The PDK used here is ASAP7 with modified .lib files: the timing, capacitance and power values were changed, while the .lef, .gds and wire RC files are unchanged. All results below are for the modified .lib, and differ from what the original PDK gives.

[src/rtl/mem_arbiter.sv]
// mem_arbiter: shares the single RAM port between the instruction cache and the data cache.
//
// The dcache gets priority and keeps the grant for a whole burst of BURST_LEN word completions.
// That way the beats of one block are never interleaved with icache fetches. A starve counter
// counts consecutive dcache grants taken while the icache was waiting. Once it reaches
// STARVE_MAX, the icache wins the next arbitration.
//
// Ports
//   CLK, RST              clock (rising edge) and asynchronous active-high reset
//   iREN, iaddr           icache read request and word address
//   iwait, iload          icache wait (0 = word complete) and read data
//   dREN, dWEN            dcache read / write request (write wins when both are set)
//   daddr, dstore         dcache word address and write data
//   dwait, dload          dcache wait (0 = word complete) and read data
//   ramREN, ramWEN        RAM read / write enables
//   ramaddr, ramstore     RAM address and write data
//   ramload, ramstate     RAM read data and status (0 FREE, 1 BUSY, 2 ACCESS, 3 ERROR)
module mem_arbiter #(
  parameter int unsigned BURST_LEN  = 2,
  parameter int unsigned STARVE_MAX = 4
) (
  input  logic        CLK,
  input  logic        RST,
  input  logic        iREN,
  input  logic [31:0] iaddr,
  output logic        iwait,
  output logic [31:0] iload,
  input  logic        dREN,
  input  logic        dWEN,
  input  logic [31:0] daddr,
  input  logic [31:0] dstore,
  output logic        dwait,
  output logic [31:0] dload,
  output logic        ramREN,
  output logic        ramWEN,
  output logic [31:0] ramaddr,
  output logic [31:0] ramstore,
  input  logic [31:0] ramload,
  input  logic [1:0]  ramstate
);

  localparam logic [1:0] RamAccess  = 2'd2;
  localparam logic [1:0] LastBeat   = 2'(BURST_LEN - 1);
  localparam logic [2:0] StarveFull = 3'(STARVE_MAX);

  typedef enum logic [1:0] {
    GntNone,
    GntI,
    GntD
  } gnt_t;

  gnt_t       gnt;
  logic [1:0] beat;
  logic [2:0] starve;

  logic access;
  logic done;
  logic d_req;
  logic starved;

  assign access  = (ramstate == RamAccess);
  // BUSY, FREE and ERROR never complete a word; the request stays on the port until ACCESS.
  assign done    = (gnt != GntNone) && access;
  assign d_req   = dREN | dWEN;
  assign starved = iREN && (starve == StarveFull);

  // Grant state, burst beat counter and icache starvation counter.
  always_ff @(posedge CLK or posedge RST) begin
    if (RST) begin
      gnt    <= GntNone;
      beat   <= '0;
      starve <= '0;
    end else begin
      unique case (gnt)
        GntNone: begin
          if (d_req && !starved) begin
            gnt  <= GntD;
            beat <= '0;
            if (!iREN) begin
              starve <= '0;
            end else if (starve != StarveFull) begin
              starve <= starve + 3'd1;
            end
          end else if (iREN) begin
            gnt <= GntI;
          end
        end
        GntD: begin
          if (done) begin
            if (beat == LastBeat) begin
              gnt  <= GntNone;
              beat <= '0;
            end else begin
              beat <= beat + 2'd1;
            end
          end else if (!d_req) begin
            // Dcache dropped its request mid-burst: release without finishing the block.
            gnt  <= GntNone;
            beat <= '0;
          end
        end
        GntI: begin
          if (done || !iREN) begin
            gnt    <= GntNone;
            starve <= '0;
          end
        end
        default: begin
          gnt    <= GntNone;
          beat   <= '0;
          starve <= '0;
        end
      endcase
    end
  end

  // Port steering depends only on the registered grant, so reset idles the RAM port at once.
  always_comb begin
    ramREN   = 1'b0;
    ramWEN   = 1'b0;
    ramaddr  = '0;
    ramstore = '0;
    iwait    = 1'b1;
    iload    = '0;
    dwait    = 1'b1;
    dload    = '0;
    unique case (gnt)
      GntI: begin
        ramREN  = iREN;
        ramaddr = iaddr;
        iload   = ramload;
        iwait   = ~access;
      end
      GntD: begin
        ramWEN   = dWEN;
        ramREN   = dREN & ~dWEN;
        ramaddr  = daddr;
        ramstore = dstore;
        dload    = ramload;
        dwait    = ~access;
      end
      default: begin
      end
    endcase
  end

endmodule

[config.mk]
export PLATFORM = asap7
export DESIGN_NAME = mem_arbiter
export DESIGN_NICKNAME = d
export VERILOG_FILES = /design/src/rtl/mem_arbiter.sv
export SDC_FILE = /design/constraint.sdc
export NUM_CORES = 1
export LEC_CHECK = 0
export BUFFER_PORTS_ARGS = -buffer_cell BUFx2_ASAP7_75t_R
export CELL_PAD_IN_SITES_DETAIL_PLACEMENT = 1
export CELL_PAD_IN_SITES_GLOBAL_PLACEMENT = 1
export CORE_UTILIZATION = 19
export CORNER = TC
export DETAILED_ROUTE_END_ITERATION = 8
export GPL_ROUTABILITY_DRIVEN = 0
export PLACE_DENSITY_LB_ADDON = 0.1
export SLEW_MARGIN = 20
export SYNTH_ARGS = -nofsm -noshare
export SYNTH_HDL_FRONTEND = slang
export SYNTH_SLANG_ARGS = --single-unit
export TC_NLDM_LIB_FILES = /design/modified/asap7sc7p5t_AO_RVT_TT_nldm_211120.lib /design/modified/asap7sc7p5t_INVBUF_RVT_TT_nldm_220122.lib /design/modified/asap7sc7p5t_OA_RVT_TT_nldm_211120.lib /design/modified/asap7sc7p5t_SIMPLE_RVT_TT_nldm_211120.lib /design/modified/asap7sc7p5t_SEQ_RVT_TT_nldm_220123.lib
[constraint.sdc]
# times in ps, capacitances in fF
create_clock -name CLK -period 200 [get_ports CLK]
set_input_delay 20 -clock CLK [delete_from_list [all_inputs] [get_ports CLK]]
set_output_delay 20 -clock CLK [all_outputs]
set_load 2 [all_outputs]
[asap7_excerpts/config.mk]
# From asap7/config.mk (excerpt)
# The design's config.mk overrides what is set with ?=.
export DONT_USE_CELLS          = *x1p*_ASAP7* *xp*_ASAP7*
export DONT_USE_CELLS          += SDF* ICG*
export PLACE_DENSITY ?= 0.60
export MIN_ROUTING_LAYER       ?= M2
export MIN_CLK_ROUTING_LAYER   ?= M4
export MAX_ROUTING_LAYER       ?= M7
[asap7_excerpts/tech.lef]
# From asap7/lef/asap7_tech_1x_201209.lef (excerpt)
LAYER M2
  TYPE ROUTING ;
  DIRECTION HORIZONTAL ;
  WIDTH 0.018 ;
  PITCH 0.045 0.036 ;
END M2
LAYER M3
  TYPE ROUTING ;
  DIRECTION VERTICAL ;
  PITCH 0.036 ;
  WIDTH 0.018 ;
END M3
LAYER M4
  TYPE ROUTING ;
  DIRECTION HORIZONTAL ;
  PITCH 0.048 ;
  WIDTH 0.024 ;
END M4
LAYER M5
  TYPE ROUTING ;
  DIRECTION VERTICAL ;
  PITCH 0.048 ;
  WIDTH 0.024 ;
END M5
LAYER M6
  TYPE ROUTING ;
  DIRECTION HORIZONTAL ;
  PITCH 0.064 ;
  WIDTH 0.032 ;
END M6
LAYER M7
  TYPE ROUTING ;
  DIRECTION VERTICAL ;
  PITCH 0.064 ;
  WIDTH 0.032 ;
  TYPE ROUTING ;
  DIRECTION VERTICAL ;
END M7
# From asap7/lef/asap7sc7p5t_28_R_1x_220121a.lef (excerpt)
SITE asap7sc7p5t
  CLASS CORE ;
  SIZE 0.054 BY 0.270 ;
END asap7sc7p5t
[asap7_excerpts/setRC.tcl]
# From asap7/setRC.tcl (excerpt)
# Resistance in kohm and capacitance in fF, per um of wire. Final timing uses extracted values instead.
set_layer_rc -layer M2 -resistance 4.62311E-02 -capacitance 1.84542E-01
set_layer_rc -layer M3 -resistance 3.63251E-02 -capacitance 1.53955E-01
set_layer_rc -layer M4 -resistance 2.03083E-02 -capacitance 1.89434E-01
set_layer_rc -layer M5 -resistance 1.93005E-02 -capacitance 1.71593E-01
set_layer_rc -layer M6 -resistance 1.18619E-02 -capacitance 1.76146E-01
set_layer_rc -layer M7 -resistance 1.25311E-02 -capacitance 1.47030E-01
set_wire_rc -signal -resistance 3.23151E-02 -capacitance 1.73323E-01
set_wire_rc -clock -resistance 5.13971E-02 -capacitance 1.44549E-01
[asap7_excerpts/modified/cells.lib]
/* modified .lib (not the original values) */
/* Excerpt of the modified library that the flow read. Cells: for some kinds of gate, the type with
   the most instances after synthesis of run 1. Some cells of the worst setup path after synthesis
   of run 1 are included. Delay tables are given for some arcs of that path, cut to the rows and
   columns near its slews and loads. Where several tables fit an arc's edges, the slowest sets its
   delay; tables that set no delay on this path are left out. Further tables are examples, with
   their first few index points only. Units and nominal conditions, the same in each file, are given
   once. Other cells, attributes and tables are omitted. */
/* /design/modified/asap7sc7p5t_AO_RVT_TT_nldm_211120.lib (modified) */
library (asap7sc7p5t_AO_RVT_TT_nldm_211120) {
  delay_model : table_lookup;
  capacitive_load_unit (1,ff);
  leakage_power_unit : "1pW";
  time_unit : "1ps";
  voltage_unit : "1V";
  input_threshold_pct_fall : 50;
  input_threshold_pct_rise : 50;
  nom_voltage : 0.7;
  output_threshold_pct_fall : 50;
  output_threshold_pct_rise : 50;
  slew_lower_threshold_pct_fall : 10;
  slew_lower_threshold_pct_rise : 10;
  slew_upper_threshold_pct_fall : 90;
  slew_upper_threshold_pct_rise : 90;
  lu_table_template (delay_template_7x7_x1) {
    variable_1 : input_net_transition;
    variable_2 : total_output_net_capacitance;
  }
  power_lut_template (power_template_7x7_x1) {
    variable_1 : input_transition_time;
    variable_2 : total_output_net_capacitance;
  }
  cell (AO21x2_ASAP7_75t_R) {
    area : 0.10206;
    pin (Y) {
      direction : output;
      function : "(A1 * A2) + (B)";
      timing () {
        related_pin : "A2";
        timing_sense : positive_unate;
        timing_type : combinational;
        cell_rise (delay_template_7x7_x1) {
          index_1 ("10, 20");
          index_2 ("1.44, 2.88, 5.76");
          values ( \
            "19.2306, 22.451, 28.0446", \
            "21.8898, 25.1587, 30.7351" \
          );
        }
      }
    }
    pin (A1) {
      direction : input;
      capacitance : 0.506268;
      rise_capacitance : 0.506268;
      fall_capacitance : 0.499377;
    }
    pin (A2) {
      direction : input;
      capacitance : 0.520338;
      rise_capacitance : 0.520338;
      fall_capacitance : 0.519972;
    }
    pin (B) {
      direction : input;
      capacitance : 0.520926;
      rise_capacitance : 0.514337;
      fall_capacitance : 0.520926;
    }
  }
  cell (AO22x1_ASAP7_75t_R) {
    area : 0.13122;
    leakage_power () {
      value : 74.579;
    }
    pin (Y) {
      direction : output;
      function : "(A1 * A2) + (B1 * B2)";
      internal_power () {
        related_pin : "B2";
        when : "(!A1 * !A2 * B1)";
        rise_power (power_template_7x7_x1) {
          index_1 ("5, 10, 20");
          index_2 ("0.72, 1.44, 2.88");
          values ( \
            "0.0902616, 0.0939609, 0.0974617", \
            "0.0878004, 0.0911221, 0.0947012", \
            "0.0836407, 0.0858271, 0.0891515" \
          );
        }
      }
    }
    pin (A1) {
      direction : input;
      capacitance : 0.33969;
      rise_capacitance : 0.33969;
      fall_capacitance : 0.33919;
    }
    pin (A2) {
      direction : input;
      capacitance : 0.371804;
      rise_capacitance : 0.367876;
      fall_capacitance : 0.371804;
    }
    pin (B1) {
      direction : input;
      capacitance : 0.361208;
      rise_capacitance : 0.361208;
      fall_capacitance : 0.356346;
    }
    pin (B2) {
      direction : input;
      capacitance : 0.385332;
      rise_capacitance : 0.385332;
      fall_capacitance : 0.385147;
    }
  }
  cell (AOI21x1_ASAP7_75t_R) {
    area : 0.11664;
    pin (Y) {
      direction : output;
      function : "(!A1 * !B) + (!A2 * !B)";
      timing () {
        related_pin : "B";
        timing_sense : negative_unate;
        timing_type : combinational;
        when : "(A1 * !A2)";
        cell_rise (delay_template_7x7_x1) {
          index_1 ("5, 10, 20, 40");
          index_2 ("0.72, 1.44, 2.88");
          values ( \
            "9.04297, 11.5893, 16.5819", \
            "10.3436, 12.9362, 17.9624", \
            "13.0949, 15.7723, 20.7409", \
            "16.8696, 20.4972, 26.4765" \
          );
        }
      }
    }
    pin (A1) {
      direction : input;
      capacitance : 1.01239;
      rise_capacitance : 0.999935;
      fall_capacitance : 1.01239;
    }
    pin (A2) {
      direction : input;
      capacitance : 0.876593;
      rise_capacitance : 0.876593;
      fall_capacitance : 0.875843;
    }
    pin (B) {
      direction : input;
      capacitance : 1.03228;
      rise_capacitance : 1.03228;
      fall_capacitance : 1.03048;
    }
  }
}
/* /design/modified/asap7sc7p5t_INVBUF_RVT_TT_nldm_220122.lib (modified) */
library (asap7sc7p5t_INVBUF_RVT_TT_nldm_211120) {
  lu_table_template (delay_template_7x7_x1) {
    variable_1 : input_net_transition;
    variable_2 : total_output_net_capacitance;
  }
  cell (BUFx2_ASAP7_75t_R) {
    area : 0.0729;
    leakage_power () {
      value : 50.4776;
    }
    pin (Y) {
      direction : output;
      function : "A";
    }
    pin (A) {
      direction : input;
      capacitance : 0.566336;
      rise_capacitance : 0.566336;
      fall_capacitance : 0.566284;
    }
  }
  cell (BUFx6f_ASAP7_75t_R) {
    area : 0.1458;
    pin (Y) {
      direction : output;
      function : "A";
      timing () {
        related_pin : "A";
        timing_sense : positive_unate;
        timing_type : combinational;
        cell_fall (delay_template_7x7_x1) {
          index_1 ("20, 40");
          index_2 ("2.88, 5.76");
          values ( \
            "12.331, 13.6178", \
            "15.8187, 17.1693" \
          );
        }
      }
    }
    pin (A) {
      direction : input;
      capacitance : 1.27504;
      rise_capacitance : 1.27379;
      fall_capacitance : 1.27504;
    }
  }
  cell (INVx1_ASAP7_75t_R) {
    area : 0.04374;
    leakage_power () {
      value : 27.6258;
    }
    pin (Y) {
      direction : output;
      function : "!A";
      timing () {
        related_pin : "A";
        timing_sense : negative_unate;
        timing_type : combinational;
        cell_rise (delay_template_7x7_x1) {
          index_1 ("5, 10, 20");
          index_2 ("0.72, 1.44");
          values ( \
            "4.14429, 5.90475", \
            "5.21962, 6.96954", \
            "6.95592, 9.16116" \
          );
        }
      }
    }
    pin (A) {
      direction : input;
      capacitance : 0.638526;
      rise_capacitance : 0.638526;
      fall_capacitance : 0.638236;
    }
  }
}
/* /design/modified/asap7sc7p5t_OA_RVT_TT_nldm_211120.lib (modified) */
library (asap7sc7p5t_OA_RVT_TT_nldm_211120) {
  lu_table_template (delay_template_7x7_x1) {
    variable_1 : input_net_transition;
    variable_2 : total_output_net_capacitance;
  }
  cell (OA31x2_ASAP7_75t_R) {
    area : 0.2187;
    leakage_power () {
      value : 89.8273;
    }
    pin (Y) {
      direction : output;
      function : "(A1 * B1) + (A2 * B1) + (A3 * B1)";
      timing () {
        related_pin : "B1";
        timing_sense : positive_unate;
        timing_type : combinational;
        when : "(A1 * !A2 * !A3)";
        cell_fall (delay_template_7x7_x1) {
          index_1 ("10, 20, 40");
          index_2 ("1.44, 2.88, 5.76");
          values ( \
            "27.0223, 30.9962, 37.168", \
            "30.6571, 34.6172, 40.793", \
            "37.7511, 41.714, 47.8807" \
          );
        }
      }
    }
    pin (A1) {
      direction : input;
      capacitance : 0.714222;
      rise_capacitance : 0.701106;
      fall_capacitance : 0.714222;
    }
    pin (A2) {
      direction : input;
      capacitance : 0.717917;
      rise_capacitance : 0.706114;
      fall_capacitance : 0.717917;
    }
    pin (A3) {
      direction : input;
      capacitance : 0.861548;
      rise_capacitance : 0.861548;
      fall_capacitance : 0.860358;
    }
    pin (B1) {
      direction : input;
      capacitance : 0.406458;
      rise_capacitance : 0.406458;
      fall_capacitance : 0.40018;
    }
  }
}
/* /design/modified/asap7sc7p5t_SIMPLE_RVT_TT_nldm_211120.lib (modified) */
library (asap7sc7p5t_SIMPLE_RVT_TT_nldm_211120) {
  lu_table_template (delay_template_7x7_x1) {
    variable_1 : input_net_transition;
    variable_2 : total_output_net_capacitance;
  }
  power_lut_template (power_template_7x7_x1) {
    variable_1 : input_transition_time;
    variable_2 : total_output_net_capacitance;
  }
  cell (AND3x1_ASAP7_75t_R) {
    area : 0.08748;
    leakage_power () {
      value : 67.5092;
    }
    pin (Y) {
      direction : output;
      function : "(A * B * C)";
      timing () {
        related_pin : "A";
        timing_sense : positive_unate;
        timing_type : combinational;
        cell_rise (delay_template_7x7_x1) {
          index_1 ("5, 10, 20");
          index_2 ("0.72, 1.44");
          values ( \
            "13.58, 15.9251", \
            "14.3834, 16.7578", \
            "16.1604, 18.4665" \
          );
        }
      }
      internal_power () {
        related_pin : "C";
        rise_power (power_template_7x7_x1) {
          index_1 ("5, 10");
          index_2 ("0.72, 1.44, 2.88");
          values ( \
            "0.0846118, 0.0883027, 0.0922698", \
            "0.0818294, 0.0853512, 0.089342" \
          );
        }
      }
    }
    pin (A) {
      direction : input;
      capacitance : 0.583857;
      rise_capacitance : 0.583211;
      fall_capacitance : 0.583857;
    }
    pin (B) {
      direction : input;
      capacitance : 0.547485;
      rise_capacitance : 0.547485;
      fall_capacitance : 0.53569;
    }
    pin (C) {
      direction : input;
      capacitance : 0.546767;
      rise_capacitance : 0.546767;
      fall_capacitance : 0.533884;
    }
  }
  cell (NAND2x1_ASAP7_75t_R) {
    area : 0.08748;
    leakage_power () {
      value : 43.793;
    }
    pin (Y) {
      direction : output;
      function : "(!A) + (!B)";
      timing () {
        related_pin : "A";
        timing_sense : negative_unate;
        timing_type : combinational;
        cell_rise (delay_template_7x7_x1) {
          index_1 ("5, 10, 20");
          index_2 ("0.72, 1.44, 2.88");
          values ( \
            "6.01872, 7.73795, 11.0912", \
            "7.01365, 8.78932, 12.1314", \
            "9.13541, 10.8776, 14.2611" \
          );
        }
      }
    }
    pin (A) {
      direction : input;
      capacitance : 0.772343;
      rise_capacitance : 0.772343;
      fall_capacitance : 0.744097;
    }
    pin (B) {
      direction : input;
      capacitance : 0.772458;
      rise_capacitance : 0.771298;
      fall_capacitance : 0.772458;
    }
  }
  cell (NOR2x1_ASAP7_75t_R) {
    area : 0.08748;
    leakage_power () {
      value : 39.3901;
    }
    pin (Y) {
      direction : output;
      function : "(!A * !B)";
      timing () {
        related_pin : "A";
        timing_sense : negative_unate;
        timing_type : combinational;
        cell_rise (delay_template_7x7_x1) {
          index_1 ("5, 10, 20");
          index_2 ("0.72, 1.44, 2.88");
          values ( \
            "5.60268, 7.29635, 10.6329", \
            "6.51035, 8.2174, 11.5713", \
            "7.95149, 9.85099, 13.2229" \
          );
        }
      }
    }
    pin (A) {
      direction : input;
      capacitance : 0.871183;
      rise_capacitance : 0.838456;
      fall_capacitance : 0.871183;
    }
    pin (B) {
      direction : input;
      capacitance : 0.884947;
      rise_capacitance : 0.884947;
      fall_capacitance : 0.882798;
    }
  }
  cell (TIEHIx1_ASAP7_75t_R) {
    area : 0.04374;
    leakage_power () {
      value : 0.648856;
    }
    pin (H) {
      direction : output;
      function : "1";
    }
  }
}
/* /design/modified/asap7sc7p5t_SEQ_RVT_TT_nldm_220123.lib (modified) */
library (asap7sc7p5t_SEQ_RVT_TT_nldm_220123) {
  lu_table_template (delay_template_7x7) {
    variable_1 : input_net_transition;
    variable_2 : total_output_net_capacitance;
  }
  power_lut_template (passive_power_template_7x1) {
    variable_1 : input_transition_time;
  }
  cell (DFFASRHQNx1_ASAP7_75t_R) {
    area : 0.37908;
    leakage_power () {
      value : 141.392;
    }
    pin (QN) {
      direction : output;
      function : "IQN";
      timing () {
        related_pin : "CLK";
        timing_sense : non_unate;
        timing_type : rising_edge;
        cell_fall (delay_template_7x7) {
          index_1 ("5, 10");
          index_2 ("0.72, 1.44");
          values ( \
            "43.4225, 48.2504", \
            "44.8431, 49.6821" \
          );
        }
      }
    }
    pin (CLK) {
      direction : input;
      capacitance : 0.430496;
      rise_capacitance : 0.430496;
      fall_capacitance : 0.428819;
      internal_power () {
        when : "(!D * !RESETN * !SETN * !QN)";
        rise_power (passive_power_template_7x1) {
          index_1 ("5, 10, 20");
          values ( \
            "0.154868, 0.153183, 0.150352" \
          );
        }
      }
    }
    pin (D) {
      direction : input;
      capacitance : 0.522361;
      rise_capacitance : 0.522361;
      fall_capacitance : 0.519642;
    }
    pin (RESETN) {
      direction : input;
      capacitance : 0.688005;
      rise_capacitance : 0.688005;
      fall_capacitance : 0.685711;
    }
    pin (SETN) {
      direction : input;
      capacitance : 1.00389;
      rise_capacitance : 1.00183;
      fall_capacitance : 1.00389;
    }
    ff (IQN,IQNN) {
      clear : "!SETN";
      clocked_on : "CLK";
      next_state : "!D";
      preset : "!RESETN";
    }
  }
}
Results with the modified .lib:
After elaboration in Yosys (flattened, before gate mapping)
Cells that the tools add are included.

$add $sub $neg: 2. Equality and inequality tests: 12. Multiplexer cells: 24. Bitwise logic cells: 6. Reduce and logical (&&, ||, !) cells: 11.

Operators with widths (count): 2-to-1 mux 32 bit (3); case mux 32 bit (2 select lines) (1); 2-to-1 mux 2 bit (9); inequality test 3 bit, second input constant (5); 2-to-1 mux 3 bit (4); case mux 2 bit (3 select lines) (2); case mux 3 bit (3 select lines) (1); AND reduction 4 bit (2); equality test 2 x 1 -> 1 bit, second input constant (2); equality test 2 bit, second input constant (2); inequality test 2 bit, second input constant (2); inverter 1 bit (4); adder 3 x 1 -> 3 bit, second input constant (1); equality test 3 bit, second input constant (1); logical AND 1 bit (3); 2-to-1 mux 1 bit (3); AND reduction 3 bit (1); adder 2 x 1 -> 2 bit, second input constant (1); zero test 1 bit (2); zero test 2 bit (1); case mux 1 bit (2 select lines) (1); nonzero test 2 bit (1); bitwise AND 1 bit (1); logical OR 1 bit (1); OR 1 bit (1).

Register bits: 7. Input bits: 135. Output and inout port bits: 132. Word-level logic and storage cells: 58.

Depth between registers and ports, before layout
Gate-level depths: netlist of run 1.

Depth after elaboration: 6. Gate-level depth with buffers: 5. Mapped depth without buffers: 4.

Worst setup path after synthesis of run 1
OpenSTA, ideal clock, no wires.

Path kind: register to register. From: reg gnt[0]. To: reg starve[1]. Library setup time: 15.4 ps. Data arrival time: 158.2 ps. Data required time: 184.6 ps. Slack: 26.4 ps. Cell stages (with the launch flop): 6. Path through: DFFASRHQNx1 BUFx6f OA211x2 OA31x2 AOI21x1 AO21x2.

Longest elaborated chain between the ends: 5. Elaborated cells on any way between the ends: 12. Those cells by class: 5 x eq/ne; 1 x mux; 1 x bitwise; 5 x reduce/logical.

Ends and longest elaborated chain: start: declaration (line 52) `gnt_t gnt;`; start signal: assignment (line 70) `gnt <= GntNone;`; start signal: assignment (line 77) `gnt <= GntD;`; start signal: assignment (line 85) `gnt <= GntI;`; nonzero test 2 bit (line 63) `assign done = (gnt != GntNone) && access;`; logical AND 1 bit (line 63); logical OR 1 bit (line 103) `if (done || !iREN) begin`; inequality test 2 bit (no source line); AND reduction 4 bit (no source line); end signal: assignment (line 82) `starve <= starve + 3'd1;`; end: declaration (line 54) `logic [2:0] starve;`.

Several ways; a longest one is shown, not always the timed one. A chain may end at the register's enable or synchronous reset.

Final worst setup path of run 1
From: reg gnt[1]. To: out dload[2].

Longest elaborated chain between the ends: 2.

Ends and longest elaborated chain: equality test 2 bit (line 127) `unique case (gnt)`; 2-to-1 mux 32 bit (line 127); end: declaration (line 33) `output logic [31:0] dload,`.

No other way between the ends.

Cells and area after synthesis of run 1, for the excerpt's cell types
Instances and area: AND3x1 (count 101, area 8.835 um^2); AO22x1 (count 33, area 4.330 um^2); BUFx2 (count 28, area 2.041 um^2); INVx1 (count 12, area 0.525 um^2); DFFASRHQNx1 (count 7, area 2.654 um^2); NAND2x1 (count 5, area 0.437 um^2); NOR2x1 (count 3, area 0.262 um^2); OA31x2 (count 1, area 0.219 um^2); BUFx6f (count 1, area 0.146 um^2); AOI21x1 (count 1, area 0.117 um^2); AO21x2 (count 1, area 0.102 um^2); TIEHIx1 (count 1, area 0.044 um^2); other types (10) (count 22, area 2.304 um^2); total (count 216, area 22.016 um^2).

Cell delays on the worst setup path before layout of run 1
OpenSTA, ideal clock, no wires.

Path kind: register to register. Clock arrival at the launching flip-flop: 0.0 ps.

Arcs: DFFASRHQNx1 (timing arc CLK to QN, transitions rise to fall, input slew 0.0 ps, fanout 1, load capacitance 1.28 fF, cell delay 45.7 ps, arrival at the output 45.7 ps); BUFx6f (timing arc A to Y, transitions fall to fall, input slew 21.8 ps, fanout 9, load capacitance 5.17 fF, cell delay 13.7 ps, arrival at the output 59.4 ps); OA211x2 (timing arc B to Y, transitions fall to fall, input slew 6.3 ps, fanout 2, load capacitance 0.94 fF, cell delay 32.8 ps, arrival at the output 92.1 ps); OA31x2 (timing arc B1 to Y, transitions fall to fall, input slew 13.3 ps, fanout 4, load capacitance 2.53 fF, cell delay 31.2 ps, arrival at the output 123.4 ps); AOI21x1 (timing arc B to Y, transitions fall to rise, input slew 16.4 ps, fanout 3, load capacitance 1.56 fF, cell delay 15.2 ps, arrival at the output 138.6 ps); AO21x2 (timing arc A2 to Y, transitions rise to rise, input slew 19.3 ps, fanout 1, load capacitance 0.52 fF, cell delay 19.6 ps, arrival at the output 158.2 ps).

Data arrival time: 158.2 ps. Data required time: 184.6 ps. Slack: 26.4 ps.

Results with the modified .lib:
==> results.json, run 1 <==
{
  "grt.total_usage_pct": 8.47,
  "cts_buffer_depth": 2,
  "clk_pin_slew_worst_paths_ps": 7,
  "status": "finished, violations left",
  "grt_max_degree": 66,
  "area_delta_synth_final_pct": 95.7,
  "synthCells": 216,
  "arrival_ps": 186,
  "htree_levels": 1,
  "io_pins": 267,
  "powerDensity_nw_per_um2": 18800,
  "net-switching-power_mw": 0.437,
  "fin_skew_ps": 0.611,
  "die_w_um": 12.8,
  "cts_sinks": 7,
  "hold_path_class": "in2async",
  "ir_worst_vdd_v": 0.00474,
  "hold_violations": 0,
  "max_slew.worst_pin.slew_ps": 93.6,
  "layout_min_cycle_time_ps": 206,
  "avgRoutedWirePerCell_um": 2.24,
  "clkPwrFrac_pct": 5.3,
  "drtAntennaViolNets": 0,
  "n_antenna_cell": 0,
  "crit_fanout": 65,
  "grt_pass1_wl_mm": 1.79,
  "m4_length_um": 156,
  "start_kind": "flip-flop",
  "vias_per_cell": 6.20,
  "initial_core_util_pct": 19.6,
  "grt_overflow": 0,
  "worstPathCellList": "BUFx6f > INVx2 > BUFx8 > AND3x1 > BUFx2",
  "dpl.hpwl_mm": 1.05,
  "critPathRequiredTime_ps": 180,
  "yosysWarningCount": 1,
  "clock.fmax_mhz": 4860,
  "drive_gt1_share_pct": 61.1,
  "ys_seq_elements": 7,
  "routed.top_layer": "M5",
  "die_y_um": 12.8,
  "routedLengthm2_um": 390,
  "p_leak_nw": 17.6,
  "fin_nets": 606,
  "core_area_um2": 113,
  "ys_seq_area_share_pct": 12.1,
  "worst_slack_ps": -5.72,
  "rows": 39,
  "numPortBuffers": 266,
  "sw_frac_of_total_pct": 54.1,
  "slew_headroom_pct": 70.8,
  "wl_m3_um": 533,
  "p_int_mw": 0.372,
  "end_kind": "primary output",
  "root_buffer": "BUFx4",
  "maxCapViolations": 0,
  "clock_latency_ps": 26,
  "firstDrtPassIters": 2,
  "first_global_vias": 3304,
  "seqPwrFrac_pct": 5.0,
  "dieArea_um2": 163,
  "crit_type": "reg2out",
  "final_cell_mix": "268 x BUFx2, 101 x AND3x1, 33 x AO22x1",
  "finalSetupViolCount": 23,
  "combPwrFrac_pct": 89.7,
  "drv_slew": 0,
  "power.total_mw": 0.809,
  "drtIter0Drc": 45,
  "route.detailed.drc": 0,
  "slowest_stage": "DFFASRHQNx1",
  "mostFrequentLayoutCell": "BUFx2",
  "crit_path_max_incr_delay_ps": 50,
  "synth.distinct_cells": 22,
  "rsz0062_at_grt": "false",
  "routed_wl_mm": 1.23,
  "utilization_pct": 38.3,
  "failed_checks": "negative setup slack",
  "numCtsBuffers": 3,
  "cts_tree": "built",
  "avgSynthCellArea_um2": 0.102,
  "period_share_pct": 103,
  "vias": 3399,
  "postCtsSetupBuffers": 0,
  "syn-cell-area_um2": 22.0
}
-- critical path, delay by kind of cell, from the launching register on --
| kind | cells | cell delay, ps |
|---|---|---|
| simple gates | 1 | 24 |
| flops | 1 | 50 |
| buf+inv | 4 | 54 |
-- layout make-up --
type / count / area [µm²]
clock buffers: 4 / 0.379
well taps: 78 / 2.27
inverters: 12 / 0.539
repair buffers: 273 / 20.2
flip-flops and latches: 7 / 2.65
tie cells: 7 / 0.306
multi-input cells: 167 / 16.7
fillers: 858 / 69.5
-- path summary, 6_finish.rpt --
check	from	to	slack [ps]	depth (start not counted)
worst max-delay path	gnt[1]	dload[2]	-6	5
worst min-delay path	RST	beat[1]	5	3
worst max register to register	gnt[1]	starve[1]	21	4
worst min register to register	beat[1]	beat[1]	56	2
max in group asynchronous	RST	starve[2]	185	3
min in group CLK	iREN	starve[0]	26	3
-- power by group through the flow --
stage,clock [mW],sequential [mW],combinational [mW]
after floorplan,0,0.0391,0.468
after global placement,0,0.0407,0.724
after detailed placement,0,0.0410,0.724
after CTS,0.0435,0.0409,0.733
after global routing,0.0449,0.0416,0.766
final,0.0428,0.0405,0.726
-- per-stage QoR --
step	TNS, ps	area [µm²]	std cells	hold slack, ps	worst slack [ps]
2_1_floorplan	0	22.3	222	10.6	26.4
3_3_place_gp	0	42.4	543	23.3	17.1
3_5_place_dp	0	42.4	543	23.4	16.5
4_1_cts	0	43.0	548	5.72	0.0154
5_1_grt	0	43.1	548	6.60	0.156
6_report	-93.7	43.1	548	5.22	-5.72
-- what timing repair did --
| item | CTS | global route |
|---|---|---|
| pin swaps | 0 | 3 |
| resized for setup | 6 | 3 |
| endpoints found under the setup margin | 85 | 79 |
| hold endpoints to repair | 7 | 0 |
| hold buffers | 1 | 0 |
-- cell usage after synthesis (all sizes together) --
| cell type | number | area (µm²) |
|---|---|---|
| INV | 12 | 0.525 |
| AND2 | 4 | 0.350 |
| OAI21 | 1 | 0.117 |
| AO31 | 1 | 0.233 |
| TIEHI | 1 | 0.0437 |
| NOR2 | 3 | 0.262 |
| AND5 | 1 | 0.117 |
| AND3 | 101 | 8.84 |
| OA21 | 1 | 0.102 |
| AOI21 | 1 | 0.117 |
| AO32 | 2 | 0.233 |
| AO22 | 33 | 4.33 |
| AO21 | 10 | 0.889 |
| OA31 | 1 | 0.219 |
| BUF | 29 | 2.19 |
| OA211 | 1 | 0.117 |
| NAND2 | 5 | 0.437 |
| DFFASRHQN | 7 | 2.65 |
| AND4 | 1 | 0.102 |
| AOI22 | 1 | 0.146 |
-- layer usage --
metal  GRT usage [%]  vias to the layer above
M1                 -                     1305
M2              16.5                     1615
M3              15.8                      310
M4              4.23                      169
M5              5.39                        0
M6                 0                        0
M7                 0                        -
-- kinds of logic (layout without fill, tap and decap cells) --
logic type	Yosys count	count (layout)	share of synthesized area [%]
AO/OA/AOI/OAI	52	52	29.5
buffers and inverters	41	289	12.3
flip-flops	7	7	12.1
other	1	7	0.199
AND/OR/NAND/NOR	115	115	45.9
-- state kept, by name, summed over array words and instances (netlist names) --
signal	flops
gnt	2
starve	3
beat	2
(Power assumes the default switching activity.)
==> run 2, diff against run 1 <==
Settings changed: CORE_MARGIN set to 1.5.
Clock period 200 ps to 210 ps, I/O delays scaled along.
Results with the modified .lib:
==> run 2 against run 1 <==
Against the previous run: the run still ends with negative setup slack unresolved; routed wire length up 12%; combinational power down 4.7%; first-iteration DRC count up 24%; sequential share of layout area about the same; final cell count unchanged; die area up 16%; clock skew up 0.43 ps; count of clock-buffer cells in the layout unchanged; largest cell class unchanged; largest power group unchanged; highest routed layer unchanged.
==> results.json, run 2 (synthesis gave the netlist of run 1 again) <==
{
  "status": "finished, violations left",
  "failed_checks": "negative setup slack",
  "m4_usage_pct": 4.47,
  "n_antenna_cell": 0,
  "n_fill_cell": 854,
  "firstDrtPassIters": 3,
  "hold_violations": 0,
  "core_area_um2": 113,
  "crit_fanout": 65,
  "grt_max_degree": 72,
  "initial_core_util_pct": 19.5,
  "avgRoutedWirePerCell_um": 2.51,
  "die_w_um": 13.8,
  "routed_wl_mm": 1.38,
  "r2r_start": "gnt[1]",
  "clk_pin_slew_worst_paths_ps": 7,
  "crit_type": "reg2out",
  "clock.fmax_mhz": 4760,
  "fin_nets": 606,
  "utilization_pct": 38.0,
  "top_register": "starve",
  "powerDensity_nw_per_um2": 18000,
  "period_share_pct": 100,
  "dpl.hpwl_mm": 1.17,
  "end_kind": "primary output",
  "drive_gt1_share_pct": 60.9,
  "drtAntennaViolNets": 0,
  "vias": 3390,
  "drv_slew": 0,
  "stdcell_area_um2": 43.0,
  "numCtsBuffers": 3,
  "dieArea_um2": 189,
  "area_delta_synth_final_pct": 95.3,
  "grt_pass1_wl_mm": 1.98,
  "cts_sinks": 7,
  "max_slew.worst_pin.slew_ps": 131,
  "arrival_ps": 189,
  "io_pins": 267,
  "route.detailed.drc": 0,
  "grt.total_usage_pct": 8.18,
  "finalSetupViolCount": 1,
  "placed_area_um2": 42.3,
  "hold_path_class": "in2async",
  "root_buffer": "BUFx4",
  "worst_slack_ps": -0.144,
  "setup_tns_ps": -0.144,
  "grtUsagem2_pct": 15.8,
  "largest_reg_flops": 3,
  "critPathRequiredTime_ps": 189,
  "fin_skew_ps": 1.04,
  "m3_usage_pct": 14.0,
  "ir_worst_vdd_v": 0.00703,
  "vias_per_cell": 6.19,
  "rows": 39,
  "slew_headroom_pct": 59.0,
  "final_cell_mix": "268 x BUFx2, 101 x AND3x1, 33 x AO22x1",
  "maxCapViolations": 0,
  "cts_buffer_depth": 2,
  "htree_levels": 1,
  "ff2ff_setup_slack_ps": 21,
  "cts_tree": "built",
  "numPortBuffers": 266,
  "place_ws_ps": 23.5,
  "first_global_vias": 3225,
  "drtIter0Drc": 56,
  "layout_min_cycle_time_ps": 210,
  "die_y_um": 13.8,
  "clock_latency_ps": 26,
  "reg_top3": "starve x3, beat x2, gnt x2",
  "rsz0062_at_grt": "false",
  "mostFrequentLayoutCell": "BUFx2",
  "p_leak_nw": 17.6,
  "r2r-end": "starve[1]",
  "grt_overflow": 0,
  "start_kind": "flip-flop",
  "grt_busiest_layer": "M2",
  "reg2reg_depth": 5
}
run 2: layer usage:
| metal | vias up | wire length, µm |
|---|---|---|
| M6 | 0 | 0 |
| M1 | 1305 | - |
| M4 | 174 | 174 |
| M7 | - | 0 |
| M3 | 306 | 551 |
| M2 | 1605 | 455 |
| M5 | 0 | 195 |
run 2: how the worst max path moves through the flow:
stage	start	to	slack, ps	cells past startpoint
finish	gnt[1]	ramstore[10]	-0.1	4
global placement	gnt[1]	starve[1]	25	4
floorplan	gnt[0]	starve[1]	36	5
CTS	gnt[0]	ramREN	2	4
global route	gnt[0]	ramaddr[25]	10	5
detailed placement	gnt[1]	starve[1]	23	4
run 2: report_power, final:
part           switching, mW  leakage, nW  internal [mW]
logic                  0.395         16.9          0.298
clock network         0.0151        0.158         0.0258
registers             0.0127        0.520         0.0267
run 2: area by class of cell:
class	instances	area (µm²)	area share (%)
Tie cell	7	0.306	0.712
Tap cell	78	2.27	5.29
Multi-Input combinational cell	167	16.7	38.9
Clock buffer	4	0.379	0.882
Inverter	12	0.525	1.22
Sequential cell	7	2.65	6.17
Timing Repair Buffer	273	20.1	46.8
run 2: metrics by stage:
step / hold slack, ps / std cells / power (mW)
2_1_floorplan: 11.6 / 222 / 0.483
3_3_place_gp: 24.6 / 542 / 0.731
3_5_place_dp: 24.7 / 542 / 0.732
4_1_cts: 7.38 / 547 / 0.775
5_1_grt: 8.53 / 548 / 0.815
6_report: 6.49 / 548 / 0.772
run 2: timing repair:
item | CTS | global route
setup buffers | 0 | 1
pin swaps | 0 | 0
setup endpoints to repair | 1 | 66
endpoints found under the hold margin | 7 | 0
resized for setup | 1 | 3
hold buffers | 1 | 0
run 2: critical path: stages, from the launching register on:
cell         delay, ps
DFFASRHQNx1         53
INVx1               13
BUFx4f              19
AND3x1              27
BUFx2               12
==> run 3, diff against run 2 <==
Settings changed: ABC_AREA set to 1, CORE_UTILIZATION 19 to 21.
Results with the modified .lib:
==> run 3 against run 2 <==
Against the previous run: the run now ends clean; combinational power increased by 3.6%; clock skew down 0.23 ps; cell area increased by 4.8%; routed wire length rose by 0.44%; sequential cell count unchanged; non-clock buffer count did not move; count of clock-buffer cells in the layout did not move.
==> results.json, run 3 <==
{
  "grt_pass1_wl_mm": 2.02,
  "placed_area_um2": 44.5,
  "syn-cell-area_um2": 24.3,
  "die_w_um": 13.8,
  "drtAntennaViolNets": 0,
  "fin_skew_ps": 0.808,
  "max_slew.worst_pin.slew_ps": 82.0,
  "fin_nets": 624,
  "htree_levels": 1,
  "die_y_um": 13.8,
  "drtIter0Drc": 70,
  "finalSetupViolCount": 0,
  "hold_violations": 0,
  "n_antenna_cell": 0,
  "rows": 39,
  "slew_headroom_pct": 74.4,
  "root_buffer": "BUFx4",
  "arrival_ps": 183,
  "synth_ff_type": "DFFASRHQNx1",
  "clock_latency_ps": 26,
  "yosys.area.top_type": "AND3x1",
  "worst_slack_ps": 6.38,
  "layout_min_cycle_time_ps": 204,
  "cts_sinks": 7,
  "clk_pin_slew_worst_paths_ps": 7,
  "dieArea_um2": 189,
  "numCtsBuffers": 3,
  "yosysWarningCount": 1,
  "grt_overflow": 0,
  "final_cell_mix": "268 x BUFx2, 98 x AND3x1, 30 x AO22x2",
  "start_kind": "flip-flop",
  "crit_fanout": 36,
  "first_global_vias": 3397,
  "drive_gt1_share_pct": 65.6,
  "status": "finished clean",
  "crit_type": "reg2out",
  "crit_path_max_incr_delay_ps": 63,
  "drv_slew": 0,
  "largest_reg_flops": 3,
  "avgSynthCellArea_um2": 0.105,
  "reg_top3": "starve x3, beat x2, gnt x2",
  "route.detailed.drc": 0,
  "rsz0062_at_grt": "false",
  "ys_seq_elements": 7,
  "synth-async-reset-ratio_pct": 100,
  "cts_tree": "built",
  "dp_cells": 560,
  "utilization_pct": 39.8,
  "ir_worst_vdd_v": 0.00479,
  "netlist_top_cells_area": "AND3x1 35%, AO22x2 18%, DFFASRHQNx1 11%",
  "initial_core_util_pct": 21.5,
  "slowest_stage": "DFFASRHQNx1",
  "synth.distinct_cells": 22,
  "io_pins": 267,
  "area_delta_synth_final_pct": 85.3,
  "mostFrequentLayoutCell": "BUFx2",
  "firstDrtPassIters": 2,
  "worstPathCellList": "NOR2x2 > AO22x2 > BUFx2",
  "maxCapViolations": 0,
  "routed_wl_mm": 1.38,
  "setup_tns_ps": 0,
  "grt.total_usage_pct": 8.30,
  "synthCells": 232,
  "numPortBuffers": 266,
  "hold_path_class": "in2async",
  "powerDensity_nw_per_um2": 17500,
  "clock.fmax_mhz": 4910,
  "core_area_um2": 113,
  "period_share_pct": 97.0,
  "power.total_mw": 0.789,
  "synth_common_cells": "98 x AND3x1, 30 x AO22x2, 18 x NAND2x1",
  "stdcell_count": 566,
  "synth_top_area_share_pct": 35.2,
  "cts_buffer_depth": 2,
  "grt_max_degree": 66,
  "p_leak_nw": 18.5,
  "vias": 3470,
  "top_register": "starve",
  "place_ws_ps": 35.4,
  "whs_ps": 5.52,
  "synth_most_common_cell": "AND3x1",
  "dpl.hpwl_mm": 1.20,
  "avgRoutedWirePerCell_um": 2.44,
  "vias_per_cell": 6.13,
  "ys_seq_area_share_pct": 10.9,
  "stdcell_area_um2": 45.1,
  "critPathRequiredTime_ps": 189,
  "end_kind": "primary output"
}
[run 3: critical path, delay by kind of cell (launching register included)]
| kind | cells | cell delay (ps) |
|---|---|---|
| DFF | 1 | 63 |
| AOI/OAI and AO/OA | 1 | 37 |
| and+or+nand+nor | 1 | 33 |
| buffers and inverters | 1 | 13 |
[run 3: layout make-up]
type	instances	area, µm²
Clock buffer	4	0.379
Multi-Input combinational cell	178	18.6
Sequential cell	7	2.65
Inverter	19	0.889
Tap cell	78	2.27
Fill cell	874	68.1
Timing Repair Buffer	273	20.0
Tie cell	7	0.306
[run 3: worst paths after layout]
kind	start	end	slack [ps]	cells after the start
worst max-delay path	gnt[0]	ramaddr[20]	6	3
min in group CLK	iREN	gnt[0]	11	3
max in group asynchronous	RST	gnt[0]	194	3
worst max register to register	gnt[0]	beat[1]	41	8
worst min register to register	beat[1]	beat[1]	45	1
worst min-delay path	RST	beat[0]	6	3
[run 3: power breakdown]
group | switching, mW | total (mW) | internal (mW)
logic | 0.414 | 0.717 | 0.303
registers | 0.00696 | 0.0321 | 0.0251
clock network | 0.0145 | 0.0402 | 0.0257
total | 0.436 | 0.789 | 0.354
[run 3: repair_timing]
| item | CTS | global route |
|---|---|---|
| hold buffers | 1 | 0 |
| endpoints found under the hold margin | 7 | 0 |
| setup buffers | 0 | 1 |
| setup endpoints to repair | 0 | 38 |
| resized for setup | 0 | 1 |
[run 3: per-layer routing]
| layer | global-route usage, % | vias to the layer above | wire [µm] |
|---|---|---|---|
| M1 | - | 1325 | - |
| M3 | 13.9 | 338 | 530 |
| M5 | 7.06 | 0 | 212 |
| M6 | 0 | 0 | 0 |
| M2 | 14.4 | 1639 | 416 |
| M4 | 6.44 | 168 | 223 |
| M7 | 0 | - | 0 |
[run 3: cells by family after synthesis]
| group | synth area share (%) |
|---|---|
| buffers and inverters | 12.6 |
| DFF | 10.9 |
| other | 0.180 |
| and+or+nand+nor | 56.0 |
| AOI/OAI and AO/OA | 20.4 |
